**config.mk**
```make
export PLATFORM = asap7
export DESIGN_NAME = round_ctrl
export DESIGN_NICKNAME = d
export VERILOG_FILES = /design/src/rtl/round_ctrl.sv
export SDC_FILE = /design/constraint.sdc
export NUM_CORES = 1
export LEC_CHECK = 0
export BUFFER_PORTS_ARGS = -buffer_cell BUFx2_ASAP7_75t_R
export CORE_MARGIN = 2.5
export CORE_UTILIZATION = 50
export CORNER = WC
export CTS_CLUSTER_DIAMETER = 5
export DETAILED_ROUTE_END_ITERATION = 8
export GPL_TIMING_DRIVEN = 0
export HOLD_SLACK_MARGIN = 2.0
export MAX_ROUTING_LAYER = M5
export PLACE_DENSITY_LB_ADDON = 0.25
export SYNTH_ARGS = -nofsm -noshare
export SYNTH_HDL_FRONTEND = slang
export SYNTH_SLANG_ARGS = --single-unit
```
**constraint.sdc**
```tcl
# times in ps, capacitances in fF
create_clock -name clk -period 1127 [get_ports clk]
set_input_delay 225.4 -clock clk [delete_from_list [all_inputs] [get_ports clk]]
set_output_delay 225.4 -clock clk [all_outputs]
set_load 1 [all_outputs]
```
**src/rtl/round_ctrl.sv**
```systemverilog
// round_ctrl: game-round engine (switch sync, LFSR target draw, countdown, scoring)
// SCORE_SATURATE_EN: score sticks at 15 instead of wrapping to 0
module round_ctrl #(
    parameter int          TICK_DIV  = 100_000_000,
    parameter logic [7:0]  LFSR_SEED = 8'hA5
) (
    input  logic       clk,
    input  logic       rst,
    input  logic       start,
    input  logic [1:0] mod,
    input  logic [7:0] sw,
    output logic [7:0] target,
    output logic [4:0] time_left,
    output logic [3:0] score,
    output logic       match_pulse,
    output logic       busy,
    output logic       game_over
);
    localparam int CW = TICK_DIV > 1 ? $clog2(TICK_DIV) : 1;
    typedef enum logic [1:0] {IDLE, LOAD, PLAY, OVER} state_t;
    state_t state, state_nx;
    logic [1:0]    start_sy;
    logic          start_prev;
    logic [7:0]    sw_s1, sw_sync;
    logic [7:0]    lfsr;
    logic [1:0]    mod_l;
    logic [CW-1:0] cnt;
    logic          start_sync, start_rise, match, tick;
    logic [7:0]    draw;
    logic [3:0]    score_inc;
    function automatic logic [4:0] preload(input logic [1:0] m);
        return m == 2'd0 ? 5'd14 : m == 2'd1 ? 5'd10 : m == 2'd2 ? 5'd8 : 5'd6;
    endfunction
    assign start_sync = start_sy[1];
    assign start_rise = start_sync & ~start_prev;
    assign match      = state == PLAY && sw_sync == target;
    assign tick       = cnt == CW'(TICK_DIV - 1);
    assign draw       = lfsr == sw_sync ? ~lfsr : lfsr;
`ifdef SCORE_SATURATE_EN
    assign score_inc  = score == 4'hF ? score : score + 4'd1;
`else
    assign score_inc  = score + 4'd1;
`endif
    assign busy       = state == LOAD || state == PLAY;
    assign game_over  = state == OVER;
    always_ff @(posedge clk or posedge rst)
        if (rst) state <= IDLE;
        else     state <= state_nx;
    // abort on start low outranks both match and expiry
    always_comb begin
        state_nx = state;
        case (state)
            IDLE:    state_nx = start_rise ? LOAD : IDLE;
            LOAD:    state_nx = PLAY;
            PLAY:    state_nx = !start_sync ? IDLE :
                                (!match && tick && time_left == 5'd1) ? OVER : PLAY;
            OVER:    state_nx = start_sync ? OVER : IDLE;
            default: state_nx = IDLE;
        endcase
    end
    always_ff @(posedge clk or posedge rst) begin
        if (rst) begin
            start_sy    <= '0;
            start_prev  <= 1'b0;
            sw_s1       <= '0;
            sw_sync     <= '0;
            lfsr        <= LFSR_SEED;
            mod_l       <= '0;
            cnt         <= '0;
            target      <= '0;
            time_left   <= '0;
            score       <= '0;
            match_pulse <= 1'b0;
        end else begin
            start_sy    <= {start_sy[0], start};
            start_prev  <= start_sync;
            sw_s1       <= sw;
            sw_sync     <= sw_s1;
            lfsr        <= {lfsr[6:0], lfsr[7] ^ lfsr[5] ^ lfsr[4] ^ lfsr[3]};
            match_pulse <= 1'b0;
            case (state)
                IDLE: begin
                    time_left <= preload(mod);
                    score     <= '0;
                    target    <= '0;
                end
                LOAD: begin
                    mod_l     <= mod;
                    score     <= '0;
                    target    <= draw;
                    time_left <= preload(mod);
                    cnt       <= '0;
                end
                PLAY: begin
                    if (!start_sync)
                        score <= '0;
                    else if (match) begin
                        score       <= score_inc;
                        match_pulse <= 1'b1;
                        target      <= draw;
                        time_left   <= preload(mod_l);
                        cnt         <= '0;
                    end else begin
                        cnt <= tick ? '0 : cnt + 1'b1;
                        if (tick) time_left <= time_left - 5'd1;
                    end
                end
                default: ;
            endcase
        end
    end
endmodule
```
== Word-level counts from Yosys, hierarchy flattened ==
Index checks and enable logic that the tools add are counted.

* Register bits: 76
* Input bits: 13
* Output and inout port bits: 20
* Logic and storage cells: 81

* $add $sub $neg: 3
* Equality and inequality tests: 15
* Multiplexer cells: 29
* Bitwise logic cells: 6
* Reductions and logical operators: 16

{| class="wikitable"
|+ Operator list
! cell !! count
|-
| 27-bit 2-to-1 mux || 3
|-
| 27-bit one-hot mux with 2 select lines || 1
|-
| 4-bit 2-to-1 mux || 8
|-
| 27-bit by 1-bit adder with 27-bit output, second input constant || 1
|-
| 27-bit equality test, second input constant || 1
|-
| 8-bit 2-to-1 mux || 3
|-
| 8-bit one-hot mux with 3 select lines || 1
|-
| 8-bit equality test || 2
|-
| 5-bit 2-to-1 mux || 3
|-
| 5-bit one-hot mux with 2 select lines || 1
|-
| 2-bit equality test, second input constant || 4
|-
| 8-bit inverter || 1
|-
| 2-bit one-hot mux with 4 select lines || 1
|-
| 4-bit one-hot mux with 2 select lines || 1
|-
| 2-bit by 1-bit equality test with 1-bit output, second input constant || 3
|-
| 2-bit zero test || 3
|-
| 3-bit inequality test, second input constant || 2
|-
| 3-bit AND reduction || 2
|-
| 5-bit by 1-bit equality test with 1-bit output, second input constant || 1
|-
| 1-bit 2-to-1 mux || 5
|-
| 5-bit by 1-bit subtractor with 5-bit output, second input constant || 1
|-
| 4-bit by 1-bit adder with 4-bit output, second input constant || 1
|-
| 2-bit 2-to-1 mux || 2
|-
| 2-bit inequality test, second input constant || 2
|-
| 10 further kinds || 16
|}

== Logic depth before layout (Yosys ltp) ==
Gate-level depths: netlist of run 1.

* Depth in word-level cells: 8
* Gate-level depth with buffers: 8
* Mapped depth without buffers: 5

== Worst setup path after synthesis of run 1 ==
OpenSTA, ideal clock, no wires.

* Path kind: flip-flop to flip-flop
* Start: register cnt[0]
* End: register cnt[19]
* Setup time: 10.6 ps
* Arrival time: 473.6 ps
* Data required time: 1116.4 ps
* Path slack: 642.8 ps
* Cell stages (with the launch flop): 7
* Buffers on the path: 1
* Period minus slack after synthesis: 484.2 ps
* Cell sequence: DFFASRHQNx1 -> OR5x1 -> OR2x2 -> OR5x1 -> OR4x1 -> OA211x2 -> BUFx6f

* Word-level cells in the longest chain between the ends: 5
* Elaborated cells between the ends (all ways): 6
* Classes of those cells: add/sub: 1; eq/ne: 1; mux: 4

{| class="wikitable"
|+ Ends and longest elaborated chain
! item !! RTL line !! text
|-
| from (decl) || 27 || <nowiki>logic [CW-1:0] cnt;</nowiki>
|-
| from (signal assigned) || 104 || <nowiki>cnt <= tick ? '0 : cnt + 1'b1;</nowiki>
|-
| 27-bit by 1-bit adder with 27-bit output / 27-bit equality test (equally long branches) || 104, 37 ||
|-
| 27-bit 2-to-1 mux (*) || 104 ||
|-
| 27-bit 2-to-1 mux (*) || 97 || <nowiki>else if (match) begin</nowiki>
|-
| 27-bit 2-to-1 mux (*) || 95 || <nowiki>if (!start_sync)</nowiki>
|-
| 27-bit one-hot mux with 2 select lines (*) || 81 || <nowiki>case (state)</nowiki>
|}

Every way passes the cells marked *; elsewhere a longest branch is shown, timed or not. The select of a mux whose other input is x is not followed.
A chain may end at the register's enable or synchronous reset.

== Final worst setup path of run 1 ==
* Start: register state[1]
* End: output port busy

* Word-level cells in the longest chain between the ends: 2
* Elaborated cells between the ends (all ways): 3
* Classes of those cells: eq/ne: 2; reduce/logical: 1

{| class="wikitable"
|+ Ends and longest elaborated chain
! item !! RTL line !! text
|-
| from (decl) || 21 || <nowiki>state_t state, state_nx;</nowiki>
|-
| from (signal assigned) || 48 || <nowiki>else state <= state_nx;</nowiki>
|-
| 2-bit by 1-bit equality test with 1-bit output / 2-bit equality test (equally long branches) || 44 || <nowiki>assign busy = state == LOAD || state == PLAY;</nowiki>
|-
| 1-bit logical OR (*) || 44 ||
|-
| to (decl) || 16 || <nowiki>output logic busy,</nowiki>
|}

Every way passes the cells marked *; elsewhere a longest branch is shown, timed or not.

==> impl_results.md, run 1 <==
* Critical Path, Cell by Cell: BUFx2 > XNOR2x2 > INVx1 > BUFx2
* P&R area growth vs syn at 17.6%
* Worst path max stage delay at roughly 87 ps
* DR pass1 iterations at 3
* Resize count post-CTS at 0
* Post-route setup slack at slightly below 500 ps
* Post-synth cell types at 35
* Largest net degree at the start of global routing at 41
* Number of max-cap violations at 0
* Syn Area/Cell at about 0.16 sq um
* Seq/Total Area, Yosys at a little under half
* Buffer levels on the longest clock path at 2
* F_max at roughly 1600 MHz
* Post-route antenna net violation count at 0
* Port Buffers at 32
* Pre-CTS WS at ~600 ps
* Max Clock Skew at between 7 and 8 ps
* Synth Instances at 392
* Clk pin slew, worst setup/hold paths at slightly above 40 ps
* Via density at approximately 6.7
* DR vias at 3987
* Core Box Area at about 120 sq um
* Hold buffer count at CTS at 0
* Initial Util at 51.4%
* All-Layer GR Usage at 6.93%
* Setup CP Type: reg2out
* Top FF cell, synth: DFFASRHQNx1
* Final WL at around 1100 um
* Slew @ Worst Pin at ~110 ps
* Die W at 16.0 um
* Critical Path Fanout Max at 8
* Rel. slew slack at between 60% and 70%
* Most frequent CP cell: BUFx2
* IR drop worst, VDD at 1910 uV
* Power Density at roughly 2300 nW/um^2
* Nets at between 500 and 600
* Fin Setup TNS at 0 ps
* Worst Path Buf+Inv at 3
* Power Total at about 0.16 mW
* YS warnings at 1
* Synth top area cells: DFFASRHQNx1 (47%), XNOR2x2 (9.2%), XOR2x2 (4.2%)
* Htree depth at 3
* TritonCTS Sinks at 76
* Tightest Hold Check Type: reg2reg
* Dpl hpwl at ~850 um
* Root Buffer Master: BUFx4
* Slew Limit Fails at 0
* Synth Register Bits at between 70 and 80
* Post-Synthesis Cell Area at 60.9 sq um
* Post-CTS Setup Bufs at 0
* WL/cell at between 1.5 and 2 um
* Die height at ~16 um
* Cell row count at 40
* Critical Path End Type: output pin
* Startpoint types: register
* Setup violators final at 0
* Slowest CP cell: DFFASRHQNx1
* Final Hold Viols at 0
* Ports at 33
* RSZ-0062 raised after global routing: no
* First-pass GRT wire length at between 1500 and 2000 um
* DRC viols at 0
* Commonest cells post-synth: DFFASRHQNx1 (76), INVx1 (57), XNOR2x2 (35), BUFx2 (19), AND3x1 (18)
* Period minus WS final at around 630 ps
* Iter 0 DRT Violations at ~120
* Top delay family on crit path: buffers and inverters
* Antenna diode count at 0
* Leak pwr at slightly above 700 nW
* Routability cong. at roughly 0.57
* Critical Path RT at ~900 ps
* Async SR Flop Fraction at 100%
* Area leader, netlist: DFFASRHQNx1
* Vias in the first global route at around 3700
* Outcome: finished clean
* CTS tree: built
* Tcrit/Tclk final at between 50 and 60%
* Most frequent cell after synthesis: DFFASRHQNx1
* Cts bufs inserted at 9
* Die area at 257 sq um
* Grt ovf at 0
* Worst Path Arrival at ~410 ps
* Layout cell share with drive strength beyond 1 at 35.4%
* Worst-Skew Late Latency at 95 ps
* Post-synth top area share at 47.3%
power breakdown:
part           total [mW]  leakage (nW)  internal, mW  switching, mW
Clock              0.0395          26.9        0.0146         0.0250
Sequential         0.0533           156        0.0479        0.00523
Combinational      0.0707           538        0.0312         0.0390
placed cells by master, fill, tap and decap left out, types with 2 or more instances in the layout:
cell type / count
OAI22x1: 2
XOR2x2: 16
AOI22x1: 2
NOR2x1: 11
INVx4: 2
BUFx16f: 2
INVx5: 3
BUFx6f: 2
OAI21x1: 10
AND2x2: 15
TIEHIx1: 76
OR5x1: 8
AO21x1: 7
OR2x2: 5
AND5x1: 6
BUFx3: 2
OA21x2: 13
OR3x1: 12
OR4x1: 13
AO31x2: 4
NAND2x1: 16
AND3x1: 18
DFFASRHQNx1: 76
INVx1: 56
AND4x1: 10
OA211x2: 11
AO221x1: 2
OR5x2: 4
BUFx4: 9
BUFx2: 51
OR4x2: 2
AO32x1: 7
XNOR2x2: 35
area by class of cell:
class	count	area (sq um)
Multi-Input combinational cell	234	27.6
Tap cell	80	2.33
Buffer	24	1.97
Clock inverter	7	1.14
Tie cell	76	3.32
Clock buffer	9	0.919
Fill cell	600	46.8
Inverter	57	2.54
Sequential cell	76	28.8
Timing Repair Buffer	34	2.97
flip-flops by register name (all words and copies together), names as in the netlist:
| register | cells |
|---|---|
| sw_sync | 8 |
| lfsr | 8 |
| sw_s1 | 8 |
| state | 2 |
| time_left | 5 |
| start_prev | 1 |
| match_pulse | 1 |
| start_sy | 2 |
| mod_l | 2 |
| target | 8 |
| cnt | 27 |
| score | 4 |
kinds of logic (layout without fill, tap and decap cells):
kind of cell    Yosys count  after routing  share of synthesized area, %
simple gates            120            120                          18.8
flops                    76             76                          47.3
buf+inv                  81            131                          7.33
other cells               1             76                        0.0718
xor+xnor                 51             51                          13.4
compound gates           63             63                          13.0
through the flow:
stage	std cells	area, sq um	hold WS, ps	utilization (%)
after detailed placement	581	69.5	67.7	58.7
after global placement	579	68.8	67.3	58.1
after global routing	597	71.6	67.2	60.5
final	597	71.6	64.3	60.5
after CTS	597	71.6	65.2	60.5
after floorplan	467	64.2	67.2	-
final timing paths:
kind / from / to / slack, ps / depth (start not counted)
setup / recovery: state[1]$_DFF_PP0_ / busy / 496 / 4
hold / removal: start_sy[0]$_DFF_PP0_ / start_sy[1]$_DFF_PP0_ / 64 / 1
setup reg to reg: cnt[0]$_DFFE_PP0P_ / cnt[18]$_DFFE_PP0P_ / 590 / 6
hold reg to reg: start_sy[0]$_DFF_PP0_ / start_sy[1]$_DFF_PP0_ / 64 / 1
max in group asynchronous: rst / cnt[17]$_DFFE_PP0P_ / 879 / 4
min in group asynchronous: rst / sw_sync[1]$_DFF_PP0_ / 160 / 3
per-layer routing:
metal  GRT usage (%)  routed length [um]  vias up
M1                 -                   -     1500
M2              11.2                 430     2290
M3              10.8                 573      164
M4              2.48                  96       33
M5              1.31                  25        0
M6                 -                   0        0
M7                 -                   0        -
No activity file was read; power rests on OpenSTA's default activity.
==> run 2, diff against run 1 <==
==> constraint.sdc (replaced) <==
# times in ps, capacitances in fF
create_clock -name clk -period 510 [get_ports clk]
set_input_delay 102 -clock clk [delete_from_list [all_inputs] [get_ports clk]]
set_output_delay 102 -clock clk [all_outputs]
set_load 1 [all_outputs]
==> impl_results.md, run 2 (same netlist as run 1, synthesis figures left out) <==
* Multi-input gate area at ~28 sq um
* Flop-to-flop setup slack at 10 ps
* Worst-Skew Late Latency at between 90 and 100 ps
* Min-Delay Path Depth at 2
* First-pass GRT wire length at around 1900 um
* Number of max-cap violations at 0
* Period minus WS final at 500 ps
* F_max at between 2000 and 2500 MHz
* Worst path max stage delay at about 100 ps
* Slowest CP cell: OR5x1
* Worst r2r src: cnt[0]$_DFFE_PP0P_
* Clk pin slew, worst setup/hold paths at between 30 and 40 ps
* Outcome: finished clean
* DRC viols at 0
* Slew @ Worst Pin at 140 ps
* IR drop worst, VDD at around 4200 uV
* DR WL M4 at roughly 110 um
* Fin Setup TNS at 0 ps
* All-Layer GR Usage at 7.07%
* Root Buffer Master: BUFx4
* Rel. slew slack at between 50 and 60%
* Worst reg-to-reg path cell count at 6
* M3 Wirelength at 596 um
* Layout Utilization at ~60%
* Max reg flops at 27
* Biggest register: cnt
* Leak pwr at ~740 nW
* Layout cell share with drive strength beyond 1 at approximately 38%
* DR pass1 iterations at 4
* Initial Util at between 50% and 60%
* Critical Path Fanout Max at 5
* Setup CP Type: reg2reg
* Tcrit/Tclk final at between 90% and 100%
* Register area at 28.8 sq um
* Power Density at 4970 nW/um^2
* Critical Path RT at around 600 ps
* WL/cell at about 1.9 um
* Via density at between 6 and 7
* Die W at between 15 and 20 um
* Worst Path Arrival at approximately 590 ps
* Final WL at between 1000 and 1500 um
* Startpoint types: register
* Vias in the first global route at 3792
* Htree depth at 3
* Tightest Hold Check Type: in2reg
* Die height at around 16 um
* Dpl hpwl at between 800 and 900 um
* Post-route antenna net violation count at 0
* Max Clock Skew at between 7 and 8 ps
* Crit path from: cnt[0]$_DFFE_PP0P_
* Die area at 257 sq um
* Cts bufs inserted at 9
* DR vias at around 4100
* Nets at about 540
* Commonest cells after routing, fill and taps aside: DFFASRHQNx1 (76), TIEHIx1 (76), BUFx2 (69)
* Buffer levels on the longest clock path at 2
* Most frequent CP cell: OR5x1
* Reg-to-Reg End: cnt[19]$_DFFE_PP0P_
* Cell row count at 40
* Antenna diode count at 0
* Uppermost layer routed: M5
* TritonCTS Sinks at 76
* Grt ovf at 0
* Core Box Area at between 100 and 150 sq um
* Slew Limit Fails at 0
* P&R area growth vs syn at 19.3%
* Iter 0 DRT Violations at 94
* Setup violators final at 0
* Wl on M2 at 428 um
* Largest net degree at the start of global routing at 41
* Port Buffers at 32
* Final Hold Viols at 0
* Fill cells at just over 600
* CTS tree: built
* CP endpoint: cnt[19]$_DFFE_PP0P_
* Critical Path End Type: register
* Critical Path, Cell by Cell: OR5x1 > OR2x6 > OR5x1 > OR4x1 > OA211x2 > BUFx6f
* Routability cong. at approximately 0.58
* Ports at 33
[run 2: changes by cell type in the layout (fill, tap and decap cells not counted), sizes merged]
cell / change
BUF: +19
CKINVDC: -2
INV: +2
[run 2: layout make-up]
cell class                      count  area share, %
Timing Repair Buffer               53           5.76
Inverter                           57           3.53
Tie cell                           76           4.58
Buffer                             24           2.73
Clock inverter                      7          0.863
Multi-Input combinational cell    234           38.4
Tap cell                           80           3.21
Clock buffer                        9           1.26
Sequential cell                    76           39.7
[run 2: repair_timing]
item | 4_1_cts | 5_1_grt
hold buffers | 9 | 0
setup buffers | 4 | 7
pin swaps | 0 | 3
gates resized for setup | 1 | 5
endpoints found under the hold margin | 9 | 0
cloned | 0 | 0
setup endpoints to repair | 23 | 24
[run 2: where the power goes]
part / switching, mW / internal (mW)
registers: 0.00968 / 0.106
logic: 0.0896 / 0.0716
clock network: 0.0526 / 0.0308
[run 2: how the worst min path moves through the flow]
| stage | from | end | slack (ps) |
|---|---|---|---|
| final | sw[7] | sw_s1[7]$_DFF_PP0_ | 29 |
| after global routing | sw[3] | sw_s1[3]$_DFF_PP0_ | 22 |
| after CTS | sw[7] | sw_s1[7]$_DFF_PP0_ | 26 |
| after detailed placement | start_sy[0]$_DFF_PP0_ | start_sy[1]$_DFF_PP0_ | 68 |
| after global placement | sw_s1[5]$_DFF_PP0_ | sw_sync[5]$_DFF_PP0_ | 67 |
| after floorplan | start_sy[0]$_DFF_PP0_ | start_sy[1]$_DFF_PP0_ | 67 |
[run 2: worst max-delay path: cells and delay by family (launching register included)]
family,cells,cell delay [ps]
buffers and inverters,1,28
and+or+nand+nor,4,311
AOI/OAI and AO/OA,1,59
DFF,1,98
[run 2: stage by stage]
step	instances	cell area, sq um	hold WS (ps)	worst slack (ps)	power [mW]
CTS	609	71.9	25.8	0.448	0.360
detailed placement	580	69.2	67.9	-17.5	0.275
global placement	579	68.8	67.4	-14.2	0.273
global route	616	72.6	21.7	-0.374	0.376
finish	616	72.6	29.2	10.4	0.361
floorplan	467	64.2	67.2	25.8	0.246
[run 2: per-layer routing]
metal | vias to the layer above | global-route usage [%]
M1 | 1538 | -
M2 | 2350 | 11.6
M3 | 213 | 11.0
M4 | 31 | 1.98
M5 | 0 | 1.82
M6 | 0 | -
M7 | - | -
